--- config.mk ---
export PLATFORM = ihp-sg13g2
export DESIGN_NAME = adma_as_atx_cmpl
export DESIGN_NICKNAME = d
export VERILOG_FILES = /design/src/rtl/adma_pkg.sv /design/src/rtl/adma_sync_fifo.sv /design/src/rtl/adma_as_atx_cmpl.sv
export SDC_FILE = /design/constraint.sdc
export NUM_CORES = 1
export LEC_CHECK = 0
export ABC_AREA = 1
export BUFFER_PORTS_ARGS = -buffer_cell sg13g2_buf_1
export CORE_ASPECT_RATIO = 0.8
export CORE_UTILIZATION = 55
export CTS_BUF_LIST = sg13g2_buf_8
export DETAILED_ROUTE_END_ITERATION = 16
export HOLD_SLACK_MARGIN = 0.15
export PLACE_DENSITY_LB_ADDON = 0.1
export SYNTH_ARGS = -nofsm -noshare
export SYNTH_HDL_FRONTEND = slang
export SYNTH_SLANG_ARGS = --single-unit
--- constraint.sdc ---
create_clock -name clk -period 3.76 [get_ports clk]
set_input_delay 1.128 -clock clk [delete_from_list [all_inputs] [get_ports clk]]
set_output_delay 1.128 -clock clk [all_outputs]
set_load 0.005 [all_outputs]
--- src/rtl/adma_pkg.sv ---
// Shared AXI constants and the outstanding-transaction entry layout for the ADMA completion path.
package adma_pkg;

    localparam logic [1:0] BRESP_OKAY   = 2'b00;
    localparam logic [1:0] BRESP_EXOKAY = 2'b01;
    localparam logic [1:0] BRESP_SLVERR = 2'b10;
    localparam logic [1:0] BRESP_DECERR = 2'b11;

    localparam logic [1:0] BURST_FIX  = 2'b00;
    localparam logic [1:0] BURST_INCR = 2'b01;

    localparam int unsigned ADMA_MST_ID_W = 5;

    // One outstanding AXI transaction: last flags the final one of a DMA transaction.
    typedef struct packed {
        logic                     last;
        logic [ADMA_MST_ID_W-1:0] id;
    } atx_entry_t;

    // SLVERR and DECERR are failures; OKAY and EXOKAY are success.
    function automatic logic bresp_is_err(input logic [1:0] resp);
        return (resp == BRESP_SLVERR) || (resp == BRESP_DECERR);
    endfunction

endpackage

--- src/rtl/adma_sync_fifo.sv ---
// Synchronous FIFO with occupancy count; a push while full is accepted only alongside a pop.
module adma_sync_fifo #(
    parameter int unsigned WIDTH = 6,
    parameter int unsigned DEPTH = 8,
    parameter int unsigned CNT_W = $clog2(DEPTH + 1)
) (
    input  logic             clk_i,
    input  logic             rst_i,
    input  logic             push_i,
    input  logic [WIDTH-1:0] wdata_i,
    input  logic             pop_i,
    output logic [WIDTH-1:0] rdata_o,
    output logic             full_o,
    output logic             empty_o,
    output logic [CNT_W-1:0] count_o
);

    localparam int unsigned PtrW = (DEPTH > 1) ? $clog2(DEPTH) : 1;

    logic [WIDTH-1:0] mem_q [DEPTH];
    logic [PtrW-1:0]  wr_ptr_q, wr_ptr_d;
    logic [PtrW-1:0]  rd_ptr_q, rd_ptr_d;
    logic [CNT_W-1:0] count_q, count_d;
    logic             do_push, do_pop;

    assign full_o  = (count_q == CNT_W'(DEPTH));
    assign empty_o = (count_q == '0);
    assign count_o = count_q;
    assign rdata_o = mem_q[rd_ptr_q];

    assign do_pop  = pop_i & ~empty_o;
    assign do_push = push_i & (~full_o | do_pop);

    // Pointer and count next state; DEPTH is a power of two so pointers wrap naturally.
    always_comb begin
        wr_ptr_d = wr_ptr_q;
        rd_ptr_d = rd_ptr_q;
        count_d  = count_q;
        if (do_push) wr_ptr_d = wr_ptr_q + PtrW'(1);
        if (do_pop)  rd_ptr_d = rd_ptr_q + PtrW'(1);
        if (do_push && !do_pop) count_d = count_q + CNT_W'(1);
        if (!do_push && do_pop) count_d = count_q - CNT_W'(1);
    end

    // Pointer and count registers with synchronous reset.
    always_ff @(posedge clk_i) begin
        if (rst_i) begin
            wr_ptr_q <= '0;
            rd_ptr_q <= '0;
            count_q  <= '0;
        end else begin
            wr_ptr_q <= wr_ptr_d;
            rd_ptr_q <= rd_ptr_d;
            count_q  <= count_d;
        end
    end

    // Storage array; contents need no reset since the count gates visibility.
    always_ff @(posedge clk_i) begin
        if (do_push) mem_q[wr_ptr_q] <= wdata_i;
    end

endmodule

--- src/rtl/adma_as_atx_cmpl.sv ---
// Tracks issued AXI transactions, consumes B responses and reports DMA-transaction completion.
module adma_as_atx_cmpl
    import adma_pkg::*;
#(
    parameter int unsigned MST_ID_W    = 5,
    parameter int unsigned OUTST_NUM   = 8,
    parameter int unsigned OUTST_CNT_W = $clog2(OUTST_NUM + 1)
) (
    input  logic                   clk,
    input  logic                   rst,
    input  logic                   atx_start,
    input  logic                   atx_start_last,
    input  logic [MST_ID_W-1:0]    atx_id,
    output logic                   atx_full,
    input  logic [MST_ID_W-1:0]    bid,
    input  logic [1:0]             bresp,
    input  logic                   bvalid,
    output logic                   bready,
    output logic                   tx_cmpl_vld,
    output logic                   tx_cmpl_err,
    input  logic                   tx_cmpl_rdy,
    output logic [OUTST_CNT_W-1:0] outst_cnt,
    output logic                   idle,
    output logic                   ovf_err
);

    logic [MST_ID_W:0]      head;
    logic                   head_last;
    logic [MST_ID_W-1:0]    head_id;
    logic                   fifo_empty;
    logic                   b_hs;
    logic                   cur_err;

    logic cmpl_vld_q, cmpl_vld_d;
    logic cmpl_err_q, cmpl_err_d;
    logic err_acc_q, err_acc_d;
    logic ovf_q, ovf_d;

    adma_sync_fifo #(
        .WIDTH (1 + MST_ID_W),
        .DEPTH (OUTST_NUM),
        .CNT_W (OUTST_CNT_W)
    ) u_outst_fifo (
        .clk_i   (clk),
        .rst_i   (rst),
        .push_i  (atx_start),
        .wdata_i ({atx_start_last, atx_id}),
        .pop_i   (b_hs),
        .rdata_o (head),
        .full_o  (atx_full),
        .empty_o (fifo_empty),
        .count_o (outst_cnt)
    );

    assign head_last = head[MST_ID_W];
    assign head_id   = head[MST_ID_W-1:0];

    // B is stalled while an unaccepted completion would otherwise be overwritten.
    assign bready  = ~fifo_empty & (~cmpl_vld_q | tx_cmpl_rdy);
    assign b_hs    = bvalid & bready;
    assign cur_err = bresp_is_err(bresp) | (bid != head_id);

    assign tx_cmpl_vld = cmpl_vld_q;
    assign tx_cmpl_err = cmpl_err_q;
    assign ovf_err     = ovf_q;
    // Decoded IDLE state: nothing outstanding and no completion pending.
    assign idle        = (outst_cnt == '0) & ~cmpl_vld_q;

    // Error accumulation, completion hand-off and overflow detection.
    always_comb begin
        cmpl_vld_d = cmpl_vld_q;
        cmpl_err_d = cmpl_err_q;
        err_acc_d  = err_acc_q;
        ovf_d      = ovf_q;
        if (cmpl_vld_q && tx_cmpl_rdy) cmpl_vld_d = 1'b0;
        if (b_hs) begin
            if (head_last) begin
                cmpl_vld_d = 1'b1;
                cmpl_err_d = err_acc_q | cur_err;
                err_acc_d  = 1'b0;
            end else begin
                err_acc_d  = err_acc_q | cur_err;
            end
        end
        // A pop in the same cycle frees a slot, so that push is not an overflow.
        if (atx_start && atx_full && !b_hs) ovf_d = 1'b1;
    end

    // Completion and error state registers with synchronous reset.
    always_ff @(posedge clk) begin
        if (rst) begin
            cmpl_vld_q <= 1'b0;
            cmpl_err_q <= 1'b0;
            err_acc_q  <= 1'b0;
            ovf_q      <= 1'b0;
        end else begin
            cmpl_vld_q <= cmpl_vld_d;
            cmpl_err_q <= cmpl_err_d;
            err_acc_q  <= err_acc_d;
            ovf_q      <= ovf_d;
        end
    end

endmodule

# Yosys cells after proc, flatten, opt, wreduce, memory -nomap -nowiden
# Memories as Yosys holds them, arrays and structs flattened. A register that Yosys moved wholly into a read port is not among the register bits.
# Index checks and enable logic that the tools add are counted.
[totals]
out_inout_bits = 10
in_bits = 18
n_memories = 1
ram_bits = 48
ff_bits = 14
[classes]
eq_ne = 4
n_reduce_logical = 12
muxes = 10
n_addsub = 4
n_bitwise = 12
[memory_table]
columns = ["memory", "words", "width", "read_ports", "rd_ports_with_merged_regs", "write_ports", "line_no", "source"]
rows = [
  ["u_outst_fifo.mem_q", 8, 6, 1, 1, 1, "adma_sync_fifo.sv:20", "logic [WIDTH-1:0] mem_q [DEPTH];"],
]
[op_table]
columns = ["operator", "n"]
rows = [
  ["two-way mux 4 bit", 2],
  ["adder 3 x 1 -> 3 bit (second input constant)", 2],
  ["two-way mux 1 bit", 6],
  ["two-way mux 3 bit", 2],
  ["AND 1 bit", 5],
  ["logical AND 1 bit", 5],
  ["inequality test 5 bit", 1],
  ["adder 4 x 1 -> 4 bit (second input constant)", 1],
  ["== test 2 bit (second input constant)", 2],
  ["== test 4 bit (second input constant)", 1],
  ["zero test 4 bit", 1],
  ["OR 1 bit", 4],
  ["subtractor 4 x 1 -> 4 bit (second input constant)", 1],
  ["zero test 1 bit", 3],
  ["NOT 1 bit", 3],
  ["AND reduction 2 bit", 1],
  ["nonzero test 2 bit", 1],
  ["logical OR 1 bit", 1],
]

# Longest topological paths before layout
# Gate-level depths: netlist of run 1.
[depth]
word_depth = 10
depth_mapped = 15

# Modules after synthesis
# Synthesis of run 1 repeated with hierarchy kept, for this count alone.
[hier_totals]
cells_unflattened = 388
area_unflattened_um2 = 5903.6
[modules_own_cells]
columns = ["mod", "area_each_um2", "instances", "seq_area_each_um2", "cells_each"]
rows = [
  ["adma_sync_fifo", 5362.9, 1, 2988.3, 344],
  ["adma_as_atx_cmpl", 540.7, 1, 196.0, 44],
]

# Worst setup path after synthesis of run 1
# Ideal clock, no wire load.
[synth_path]
kind = "input to output"
startpoint = "input tx_cmpl_rdy"
endpoint = "output bready"
stages = 2
t_arrival_ns = 1.322
path_slack_ns = 1.310
path_buffers = 0
path_cell_list = "nand2b_2 and2_2"
[synth_via]
elab_chain_len = 2
[synth_rtl]
columns = ["element", "line_no", "source"]
rows = [
  ["start: declaration", "adma_as_atx_cmpl.sv:21", "input logic tx_cmpl_rdy,"],
  ["OR 1 bit", "adma_as_atx_cmpl.sv:59", "assign bready = ~fifo_empty & (~cmpl_vld_q | tx_cmpl_rdy);"],
  ["AND 1 bit", "adma_as_atx_cmpl.sv:59", ""],
  ["end: declaration", "adma_as_atx_cmpl.sv:18", "output logic bready,"],
]
# Every way passes these cells.

# Worst setup path in the final report of run 1
# Same ends and word-level chain as after synthesis.

==> results of run 1 <==
[synth_stat cells (4+ instances only)]
cell type  count  area [sq um]
buf_2          9          81.6
inv_1         31           169
buf_4          4          58.1
nor3_1         9          81.6
nor2_1        22           160
o21ai_1       59           535
nand2_1       71           515
a21oi_1       24           218
nand2b_1      27           245
nand2_2        7          76.2
nand3_1       30           272
dfrbpq_1      65          3180
[kinds of logic (layout without fill, tap and decap cells)]
| logic type | Yosys count | after routing | share of synthesized area (%) |
|---|---|---|---|
| and+or+nand+nor | 180 | 180 | 25.8 |
| AOI/OAI and AO/OA | 84 | 84 | 13.1 |
| DFF | 65 | 65 | 54.2 |
| buffers and inverters | 50 | 111 | 6.11 |
| xor gates and xnor gates | 3 | 3 | 0.741 |
| other | 1 | 65 | 0.123 |
[final cells by class]
class	instances	area [sq um]	area share, %
Timing Repair Buffer	44	319	4.57
Tie cell	65	472	6.75
Clock inverter	15	81.6	1.17
Multi-Input combinational cell	267	2330	33.3
Inverter	35	205	2.93
Sequential cell	65	3180	45.6
Clock buffer	17	401	5.74
[placed cells by master, fill, tap and decap left out]
master,netlist,layout
and2_2,1,1
a21oi_1,24,24
nor2b_2,1,1
nand2_2,7,7
nor2_1,22,22
dfrbpq_1,65,65
or2_1,1,1
nor4_2,1,1
tiehi,1,65
buf_8,0,17
nor2_2,3,3
nand4_1,1,1
nand3_1,30,30
nand2b_2,1,1
buf_1,2,44
nor2b_1,3,3
nand2_1,71,71
inv_4,2,2
nand3b_1,2,2
a21oi_2,1,1
xor2_1,1,1
xnor2_1,2,2
nor3_1,9,9
inv_2,2,2
o21ai_1,59,59
nand2b_1,27,27
inv_1,31,46
[sequential cells by signal, indices dropped and copies added, names as in the netlist, named ones only]
| name | flops |
|---|---|
| err_acc_q | 1 |
| ovf_err | 1 |
| tx_cmpl_err | 1 |
| tx_cmpl_vld | 1 |
| u_outst_fifo.count_o | 4 |
| u_outst_fifo.mem_q | 48 |
| u_outst_fifo.rd_ptr_q | 3 |
| u_outst_fifo.wr_ptr_q | 3 |
[where the power goes]
part	total (mW)	switching [mW]	internal [mW]
clock network	0.551	0.211	0.340
registers	1.20	0.0563	1.14
logic	0.337	0.196	0.142
[worst max path at each step]
stage / end / slack (ns)
2_1_floorplan: bready / 1.31
3_3_place_gp: bready / 1.15
3_5_place_dp: bready / 1.16
4_1_cts: bready / 1.15
5_1_grt: bready / 1.13
6_report: bready / 1.15
[worst reg2reg max path, stage delays in order, from the launching register on]
cell	delay, ns
dfrbpq_1	0.30
inv_2	0.11
buf_1	0.13
buf_1	0.14
buf_1	0.16
a21oi_1	0.10
o21ai_1	0.07
nand3_1	0.06
nand2_1	0.07
nand2_1	0.06
nand2_1	0.06
nor2_1	0.08
nand2_1	0.11
nor3_1	0.11
nor2b_1	0.06
[per-stage QoR]
step | cells | power, mW | setup WS, ns | hold WS [ns] | cell area [sq um]
after CTS | 508 | 2.10 | 1.15 | 0.289 | 6990
after global routing | 508 | 2.19 | 1.13 | 0.301 | 6990
after floorplan | 447 | 1.45 | 1.31 | 0.266 | 6340
after detailed placement | 476 | 1.54 | 1.16 | 0.280 | 6510
after global placement | 476 | 1.52 | 1.15 | 0.275 | 6510
final | 508 | 2.09 | 1.15 | 0.288 | 6990
[metal layers]
layer   part of all wire [%]  global-route usage [%]  wire length, microns  vias to the layer above
Metal1                     -                       -                     -                     1470
Metal2                    52                    18.9                  5240                     1157
Metal3                    45                    12.9                  4550                       65
Metal4                   2.4                       0                   242                        0
Metal5                     0                       0                     0                        -
==> out/qor.log, run 1 <==
INFO  setup_path     end_kind=output pin
INFO  global_routing grt_first_pass_wirelength=16500microns
INFO  setup_path     crit_family=simple AND/OR/NAND/NOR gates
INFO  timing         timing_worst_slew_pin_value=0.292ns
INFO  setup_path     setup.worst_path.start=tx_cmpl_rdy
INFO  floorplan      die_outline_area=19200squm
INFO  setup_path     register_to_register_setup_slack=2.01ns
INFO  synth          ys_ff_latch=65
INFO  clocking       clock_sinks=65
INFO  setup_path     worst_r2r_endpoint=tx_cmpl_err
INFO  floorplan      num_tap_cells=0
INFO  global_routing number_of_antenna_violations_at_the_first_check_in_global_routing=0
INFO  drt            first_iter_violations=148
INFO  setup_path     start_kind=input pin
INFO  power          power_density_over_the_cells=299nW/um^2
INFO  power          power_leakage=249nW
INFO  synth          yosysWarningCount=1
INFO  clocking       cts_tree=done
INFO  timing         unrepaired_setup_endpoints_after_global_routing=false
INFO  timing         final.period_utilization=69.4%
INFO  floorplan      site_row_count=24
INFO  flow_run       cap_violations=0
INFO  timing         final.min_clock_period=2.61ns
INFO  finish         drive_above_1_share=7.09%
INFO  global_routing grt.total_usage=7.78%
INFO  drt            routed-via-count=2692
INFO  clocking       clk-insertion-delay-late=0.23ns
INFO  power          peakVddDrop=0.00319V
INFO  drt            detail_route.wl_per_cell=19.8microns
INFO  timing         timing.max_slew.rel_slack=88.4%
INFO  clocking       hold_fix_buffers_cts=0
INFO  finish         nNetsFinal=513
INFO  timing         finClkSkew=0.00614ns
INFO  floorplan      core=10500squm
INFO  setup_path     crit_required=2.63ns
INFO  finish         final.fill_count=537
INFO  clocking       max-clock-path-buffers=2
INFO  drt            drc=0
INFO  clocking       ctsHtreeMaxLevel=4
INFO  setup_path     critPathMaxStageDelay=0.11ns
INFO  outcome        violations=max-fanout violations
INFO  floorplan      floorplan.die.height=127microns
INFO  drt            drt.antenna.violating_nets=0
INFO  drt            vias_per_cell=5.30
INFO  global_routing grt_pass1_vias=2762
INFO  placed_design  dp.final_hpwl=7840microns
INFO  hold_path      min-delay-start=u_outst_fifo.mem_q[3][5]
INFO  drt            pre_antenna_drt_iters=4
INFO  clocking       cts_repair_resize_count=0
INFO  floorplan      die-width=151microns
INFO  synth          syn-cell-area=5880squm
INFO  hold_path      min_delay_worst_endpoint=u_outst_fifo.mem_q[3][5]
INFO  placed_design  buffer_ports.inserted=26
INFO  setup_path     worstPathMaxFanout=3
INFO  clocking       ctsRootBufferMaster=buf_8
INFO  synth          synth-seq-area-share=54.2%
INFO  drt            routed_wl=10000microns
INFO  setup_path     cpMostUsedCell=buf_1
INFO  timing         fanout_violations=1
INFO  timing         finalMaxSlewViolations=0
INFO  placed_design  place_congestion=0.447
INFO  synth          yosysUniqueCellTypes=28
INFO  timing         finalSetupTns=0ns
INFO  setup_path     arrival_time_reported_for_the_critical_path_endpoint=1.48ns
INFO  setup_path     timing.critical_path.buf_inv=2
INFO  finish         num_antenna_cells=0
INFO  outcome        status=complete, but fails checks
INFO  hold_path      worstHoldPathCells=2
INFO  setup_path     depth_of_the_critical_timing_path_with_buffers_and_inverters_included=4
INFO  synth          synth_flop_cell=dfrbpq_1
INFO  floorplan      initial_core_util=56.2%
INFO  synth          syn-mean-instance-area=15.3squm
INFO  clocking       number_of_buffers_created_by_cts=17
INFO  setup_path     timing.critical_path.slowest_stage_cell=nand2b_2
INFO  finish         layout.core_utilization=66.9%
INFO  floorplan      top_level_ports=28
INFO  global_routing grt_start_max_net_pins=17
INFO  timing         setup_violations=0
INFO  setup_path     cp_cell_sequence=buf_1 > nand2b_2 > and2_2 > buf_1
INFO  timing         fmax=383MHz
INFO  synth          gate_count_of_the_mapped_netlist=383
INFO  setup_path     worstSetupPathType=in -> out
INFO  hold_path      hold_class=reg -> reg
INFO  global_routing grt_residual_overflow=0
INFO  setup_path     worst_reg_to_reg_cells=14
INFO  timing         report.final.hold_viol_count=0
INFO  clocking       path_clk_slew=0.03ns
INFO  clocking       cts.repair_timing.setup_buffer_count=0
INFO  finish         flow.area_growth_from_synthesis=18.9%
(Power assumes the default switching activity.)
==> inputs of run 2 (changes only) <==
==> constraint.sdc (replaced) <==
create_clock -name clk -period 2.4 [get_ports clk]
set_input_delay 0.72 -clock clk [delete_from_list [all_inputs] [get_ports clk]]
set_output_delay 0.72 -clock clk [all_outputs]
set_load 0.005 [all_outputs]
==> out/qor.log, run 2 (synthesis results as in run 1) <==
INFO  outcome        status=complete, but fails checks [unchanged]
INFO  outcome        violations=max-fanout violations [unchanged]
INFO  timing         final.period_utilization=74.7%
INFO  clocking       cts_repair_resize_count=0 [unchanged]
INFO  setup_path     end_kind=output pin [unchanged]
INFO  power          peakVddDrop=0.00488V [was 0.00319 V]
INFO  global_routing grt_pass1_vias=2830 [was 2762]
INFO  drt            routed_wl=9700microns [was 10000 microns]
INFO  global_routing number_of_antenna_violations_at_the_first_check_in_global_routing=0 [unchanged]
INFO  timing         finalMaxSlewViolations=0 [unchanged]
INFO  floorplan      floorplan.die.height=127microns [unchanged]
INFO  finish         nNetsFinal=513 [unchanged]
INFO  power          swShare=21.9% [was 22.2%]
INFO  global_routing grt.total_usage=7.38% [was 7.78%]
INFO  finish         mostFrequentLayoutCells=nand2_1, dfrbpq_1, tiehi [unchanged]
INFO  finish         flow.area_growth_from_synthesis=18.9% [unchanged]
INFO  setup_path     cp_cell_sequence=buf_1 > nand2b_2 > and2_2 > buf_1 [unchanged]
INFO  clocking       clock_sinks=65 [unchanged]
INFO  power          p_switching=714uW [was 463 uW]
INFO  drt            drc=0 [unchanged]
INFO  power          p_int=2.55mW [was 1.63 mW]
INFO  finish         num_antenna_cells=0 [unchanged]
INFO  power          power_leakage=252nW [was 249 nW]
INFO  clocking       cts.repair_timing.setup_buffer_count=0 [unchanged]
INFO  clocking       clk-insertion-delay-late=0.22ns [was 0.23 ns]
INFO  drt            route.metal3.wl=4560microns [was 4550 microns]
INFO  timing         report.final.hold_viol_count=0 [unchanged]
INFO  floorplan      die_outline_area=19200squm [unchanged]
INFO  global_routing grt_start_max_net_pins=17 [unchanged]
INFO  timing         final.min_clock_period=1.79ns
INFO  timing         finalSetupTns=0ns [unchanged]
INFO  drt            drt.antenna.violating_nets=0 [unchanged]
INFO  setup_path     critPathMaxStageDelay=0.12ns [was 0.11 ns]
INFO  clocking       hold_fix_buffers_cts=0 [unchanged]
INFO  timing         fanout_violations=1 [unchanged]
INFO  clocking       cts_tree=done [unchanged]
INFO  setup_path     crit_required=1.68ns [was 2.63 ns]
INFO  timing         setup_violations=0 [unchanged]
INFO  finish         largest-register=u_outst_fifo.mem_q [unchanged]
INFO  power          pwr-share-seq=57.6% [was 57.4%]
INFO  setup_path     worstPathMaxFanout=3 [unchanged]
INFO  finish         layout.core_utilization=66.9% [unchanged]
INFO  flow_run       cap_violations=0 [unchanged]
INFO  power          power_density_over_the_cells=467nW/um^2 [was 299 nW/um^2]
INFO  drt            detail_route.wl_per_cell=19.1microns [was 19.8 microns]
INFO  setup_path     cpMostUsedCell=buf_1 [unchanged]
INFO  global_routing grt_residual_overflow=0 [unchanged]
INFO  clocking       ctsHtreeMaxLevel=4 [unchanged]
INFO  power          total_power=3.26mW [was 2.09 mW]
INFO  setup_path     worstSetupPathType=in -> out [unchanged]
INFO  setup_path     start_kind=input pin [unchanged]
INFO  timing         fmax=558MHz
INFO  setup_path     setup.worst_path.start=tx_cmpl_rdy [unchanged]
INFO  drt            first_iter_violations=130 [was 148]
INFO  global_routing grt_first_pass_wirelength=15900microns [was 16500 microns]
INFO  power          power.share.combinational=16.2% [about the same]
INFO  placed_design  buffer_ports.inserted=26 [unchanged]
INFO  finish         drive_above_1_share=7.09% [unchanged]
INFO  timing         finClkSkew=0.00344ns [was 0.00614 ns]
INFO  finish         layout_commonest_cell=nand2_1 [unchanged]
INFO  finish         largest_register_ff_count=48 [unchanged]
INFO  setup_path     arrival_time_reported_for_the_critical_path_endpoint=1.07ns [was 1.48 ns]
INFO  floorplan      top_level_ports=28 [unchanged]
INFO  finish         post_layout_nonfiller_instances=508 [unchanged]
INFO  placed_design  dp.final_hpwl=7410microns [was 7840 microns]
INFO  timing         timing.max_slew.rel_slack=87.3% [was 88.4%]
INFO  drt            vias_per_cell=5.24 [was 5.30]
INFO  timing         unrepaired_setup_endpoints_after_global_routing=false [unchanged]
INFO  setup_path     timing.critical_path.slowest_stage_cell=nand2b_2 [unchanged]
INFO  power          pwr-share-clk=26.2% [was 26.4%]
INFO  floorplan      num_tap_cells=0 [unchanged]
INFO  placed_design  place_inst=476 [unchanged]
INFO  floorplan      site_row_count=24 [unchanged]
INFO  drt            pre_antenna_drt_iters=4 [unchanged]
INFO  placed_design  place_congestion=0.436 [was 0.447]
INFO  drt            dr_wl_metal4=29microns [was 242 microns]
INFO  clocking       ctsRootBufferMaster=buf_8 [unchanged]
INFO  clocking       max-clock-path-buffers=2 [unchanged]
INFO  floorplan      die-width=151microns [unchanged]
INFO  timing         timing_worst_slew_pin_value=0.319ns [was 0.292 ns]
INFO  floorplan      initial_core_util=56.2% [unchanged]
INFO  clocking       path_clk_slew=0.03ns [about the same]
INFO  hold_path      hold_class=reg -> reg [unchanged]
INFO  hold_path      min-delay-start=u_outst_fifo.mem_q[6][4] [was u_outst_fifo.mem_q[3][5]]
INFO  drt            routed-via-count=2661 [was 2692]
INFO  finish         final.fill_count=533 [was 537]
INFO  clocking       number_of_buffers_created_by_cts=17 [unchanged]
INFO  floorplan      core=10500squm [unchanged]
INFO  drt            metal2Wirelength=5100microns [was 5240 microns]
run 2: routing by layer:
metal	up-vias	GRT usage, %	share of wire [%]
Metal5	-	0	0
Metal4	0	0	0.30
Metal3	10	13.0	47
Metal2	1178	16.9	53
Metal1	1473	-	-
run 2: final cells by class:
cell class                      instances  area [sq um]  share of cell area [%]
Clock buffer                           17           401                    5.74
Clock inverter                         15          81.6                    1.17
Inverter                               35           205                    2.93
Multi-Input combinational cell        267          2330                    33.3
Sequential cell                        65          3180                    45.6
Tie cell                               65           472                    6.75
Timing Repair Buffer                   44           319                    4.57
run 2: worst paths after layout:
check                           slack [ns]                       end  depth (start not counted)
worst min register to register        0.29  u_outst_fifo.mem_q[6][4]                          2
worst min-delay path                  0.29  u_outst_fifo.mem_q[6][4]                          2
worst max register to register        0.77                 err_acc_q                         13
worst max-delay path                  0.61                    bready                          4
run 2: worst max-delay path, delay by kind of cell:
family                 cells  cell delay (ns)
AND/OR/NAND/NOR            2             0.23
buffers and inverters      2             0.13
run 2: power groups by stage:
| stage | sequential (mW) | combinational [mW] | clock [mW] |
|---|---|---|---|
| final | 1.88 | 0.527 | 0.855 |
| after global routing | 1.90 | 0.609 | 0.912 |
| after CTS | 1.88 | 0.523 | 0.869 |
| after detailed placement | 1.89 | 0.520 | 0 |
| after global placement | 1.89 | 0.502 | 0 |
| after floorplan | 1.87 | 0.400 | 0 |
run 2: per-stage QoR:
stage | area [sq um] | hold slack, ns | setup slack [ns]
2_1_floorplan | 6340 | 0.266 | 0.760
3_3_place_gp | 6510 | 0.275 | 0.493
3_5_place_dp | 6510 | 0.280 | 0.486
4_1_cts | 6990 | 0.288 | 0.603
5_1_grt | 6990 | 0.296 | 0.585
6_report | 6990 | 0.286 | 0.608
==> inputs of run 3 (changes only) <==
==> constraint.sdc (replaced) <==
create_clock -name clk -period 1.5 [get_ports clk]
set_input_delay 0.45 -clock clk [delete_from_list [all_inputs] [get_ports clk]]
set_output_delay 0.45 -clock clk [all_outputs]
set_load 0.005 [all_outputs]
==> out/qor.log, run 3 (synthesis results as in run 1) <==
INFO  finish         nNetsFinal=530 [was 513]
INFO  global_routing grt_first_pass_wirelength=16500microns [was 15900 microns]
INFO  setup_path     arrival_time_reported_for_the_critical_path_endpoint=1.43ns [was 1.07 ns]
INFO  drt            drt.antenna.violating_nets=0 [unchanged]
INFO  timing         timing.max_slew.rel_slack=91.1% [was 87.3%]
INFO  finish         drive_above_1_share=9.33% [was 7.09%]
INFO  timing         fanout_violations=1 [unchanged]
INFO  timing         finalMaxSlewViolations=0 [unchanged]
INFO  finish         largest_register_ff_count=48 [unchanged]
INFO  global_routing number_of_antenna_violations_at_the_first_check_in_global_routing=0 [unchanged]
INFO  floorplan      top_level_ports=28 [unchanged]
INFO  power          p_switching=1.16mW [was 714 uW]
INFO  setup_path     worstPathMaxFanout=7 [was 3]
INFO  floorplan      initial_core_util=56.2% [unchanged]
INFO  clocking       clock_sinks=65 [unchanged]
INFO  setup_path     cpMostUsedCell=nand3_1 [was buf_1]
INFO  finish         post_layout_nonfiller_instances=525 [was 508]
INFO  finish         layout_commonest_cell=nand2_1 [unchanged]
INFO  global_routing grt_pass1_vias=2858 [was 2830]
INFO  timing         setup_violations=0 [unchanged]
INFO  clocking       hold_fix_buffers_cts=0 [unchanged]
INFO  finish         mostFrequentLayoutCells=nand2_1, dfrbpq_1, tiehi [unchanged]
INFO  setup_path     worstSetupPathType=reg -> reg [was in -> out]
INFO  hold_path      hold_class=reg -> reg [unchanged]
INFO  setup_path     start_kind=register [was input pin]
INFO  floorplan      die_outline_area=19200squm [unchanged]
INFO  timing         report.final.hold_viol_count=0 [unchanged]
INFO  setup_path     crit_required=1.60ns [was 1.68 ns]
INFO  placed_design  place_congestion=0.442 [was 0.436]
INFO  placed_design  dp.final_hpwl=7710microns [was 7410 microns]
INFO  finish         finalInstanceArea=7170squm [was 6990 sq um]
INFO  clocking       clk-insertion-delay-late=0.22ns [about the same]
INFO  drt            routed-via-count=2744 [was 2661]
INFO  drt            drc=0 [unchanged]
INFO  power          power_density_over_the_cells=734nW/um^2 [was 467 nW/um^2]
INFO  timing         final.period_utilization=88.5%
INFO  drt            vias_per_cell=5.23 [was 5.24]
INFO  setup_path     cp_cell_sequence=buf_2 > buf_2 > nand2b_1 > nand3_1 > nand3_1 > nand2_1 > xor2_1 > nand3_1 > nor3_1 > nor2b_1 [was buf_1 > nand2b_2 > and2_2 > buf_1]
INFO  timing         unrepaired_setup_endpoints_after_global_routing=false [unchanged]
INFO  timing         fmax=754MHz
INFO  clocking       number_of_buffers_created_by_cts=17 [unchanged]
INFO  floorplan      core=10500squm [unchanged]
INFO  floorplan      num_tap_cells=0 [unchanged]
INFO  finish         flow.area_growth_from_synthesis=22.0% [was 18.9%]
INFO  placed_design  buffer_ports.inserted=26 [unchanged]
INFO  drt            pre_antenna_drt_iters=4 [unchanged]
INFO  power          swShare=22.1% [was 21.9%]
INFO  placed_design  place_inst=493 [was 476]
INFO  placed_design  place_ws=-0.0108ns [was 0.486 ns]
INFO  drt            first_iter_violations=138 [was 130]
INFO  power          pwr-share-seq=57.2% [was 57.6%]
INFO  drt            routed_wl=9960microns [was 9700 microns]
INFO  outcome        status=complete, but fails checks [unchanged]
INFO  timing         finClkSkew=0.00363ns [was 0.00344 ns]
INFO  power          p_int=4.10mW [was 2.55 mW]
INFO  power          pwr-share-clk=26.1% [was 26.2%]
INFO  global_routing grt.total_usage=7.61% [was 7.38%]
INFO  power          power.share.combinational=16.7% [was 16.2%]
INFO  finish         largest-register=u_outst_fifo.mem_q [unchanged]
INFO  finish         num_antenna_cells=0 [unchanged]
INFO  timing         timing_worst_slew_pin_value=0.222ns [was 0.319 ns]
INFO  finish         layout.core_utilization=68.6% [was 66.9%]
INFO  clocking       path_clk_slew=0.03ns [about the same]
INFO  floorplan      die-width=151microns [unchanged]
INFO  setup_path     timing.critical_path.slowest_stage_cell=dfrbpq_1 [was nand2b_2]
INFO  floorplan      site_row_count=24 [unchanged]
INFO  flow_run       cap_violations=0 [unchanged]
INFO  clocking       ctsRootBufferMaster=buf_8 [unchanged]
INFO  floorplan      floorplan.die.height=127microns [unchanged]
INFO  power          peakVddDrop=0.00821V [was 0.00488 V]
INFO  timing         final_critical_path_setup_slack=0.173ns [was 0.608 ns]
INFO  power          power_leakage=239nW [was 252 nW]
INFO  drt            detail_route.wl_per_cell=19.0microns [was 19.1 microns]
INFO  global_routing grt_residual_overflow=0 [unchanged]
INFO  timing         final.min_clock_period=1.33ns
INFO  outcome        violations=max-fanout violations [unchanged]
INFO  setup_path     register_to_register_setup_slack=0.17ns [was 0.77 ns]
INFO  clocking       cts_tree=done [unchanged]
INFO  global_routing grt_start_max_net_pins=17 [unchanged]
INFO  setup_path     critPathMaxStageDelay=0.19ns [was 0.12 ns]
INFO  placed_design  placed_instance_area=6680squm [was 6510 sq um]
INFO  clocking       ctsHtreeMaxLevel=4 [unchanged]
INFO  setup_path     end_kind=register [was output pin]
INFO  clocking       max-clock-path-buffers=2 [unchanged]
-- run 3: final cells by class --
class,count,area [sq um]
flip-flops and latches,65,3180
repair buffers,61,501
tie cells,65,472
clock buffers,17,401
fillers,538,3280
multi-input cells,267,2330
clock inverters,15,81.6
inverters,35,207
-- run 3: power by group through the flow --
| stage | Clock, mW | Combinational (mW) | Sequential (mW) |
|---|---|---|---|
| 2_1_floorplan | 0 | 0.640 | 2.99 |
| 3_3_place_gp | 0 | 0.845 | 3.02 |
| 3_5_place_dp | 0 | 0.870 | 3.03 |
| 4_1_cts | 1.39 | 0.878 | 3.02 |
| 5_1_grt | 1.48 | 1.02 | 3.05 |
| 6_report | 1.37 | 0.879 | 3.01 |
-- run 3: path summary, 6_finish.rpt --
check / startpoint / endpoint / depth (start not counted)
worst max-delay path: register / tx_cmpl_err / 10
worst min-delay path: u_outst_fifo.mem_q[0][5] / u_outst_fifo.mem_q[0][5] / 2
worst max register to register: register / tx_cmpl_err / 10
worst min register to register: u_outst_fifo.mem_q[0][5] / u_outst_fifo.mem_q[0][5] / 2
-- run 3: what timing repair did --
item                                    4_1_cts  5_1_grt
endpoints found under the setup margin        0        2
gates resized for setup                       0        2
setup buffers                                 0        0
-- run 3: worst max-delay path, delay by kind of cell (launching register included) --
family | cells | cell delay, ns
flip-flops | 1 | 0.19
buffers and inverters | 2 | 0.27
XOR/XNOR | 1 | 0.16
AND/OR/NAND/NOR | 7 | 0.61
-- run 3: stage by stage --
| step | power (mW) | hold WS [ns] | setup TNS [ns] |
|---|---|---|---|
| 6_report | 5.27 | 0.284 | 0 |
| 5_1_grt | 5.54 | 0.306 | 0 |
| 4_1_cts | 5.29 | 0.288 | 0 |
| 3_5_place_dp | 3.90 | 0.279 | -0.0458 |
| 3_3_place_gp | 3.86 | 0.275 | 0 |
| 2_1_floorplan | 3.63 | 0.266 | 0 |
-- run 3: routing by layer --
layer	up-vias	wire, microns	GRT usage (%)
Metal5	-	0	0
Metal4	0	150	0
Metal3	31	4630	13.0
Metal2	1206	5180	18.0
Metal1	1507	-	-
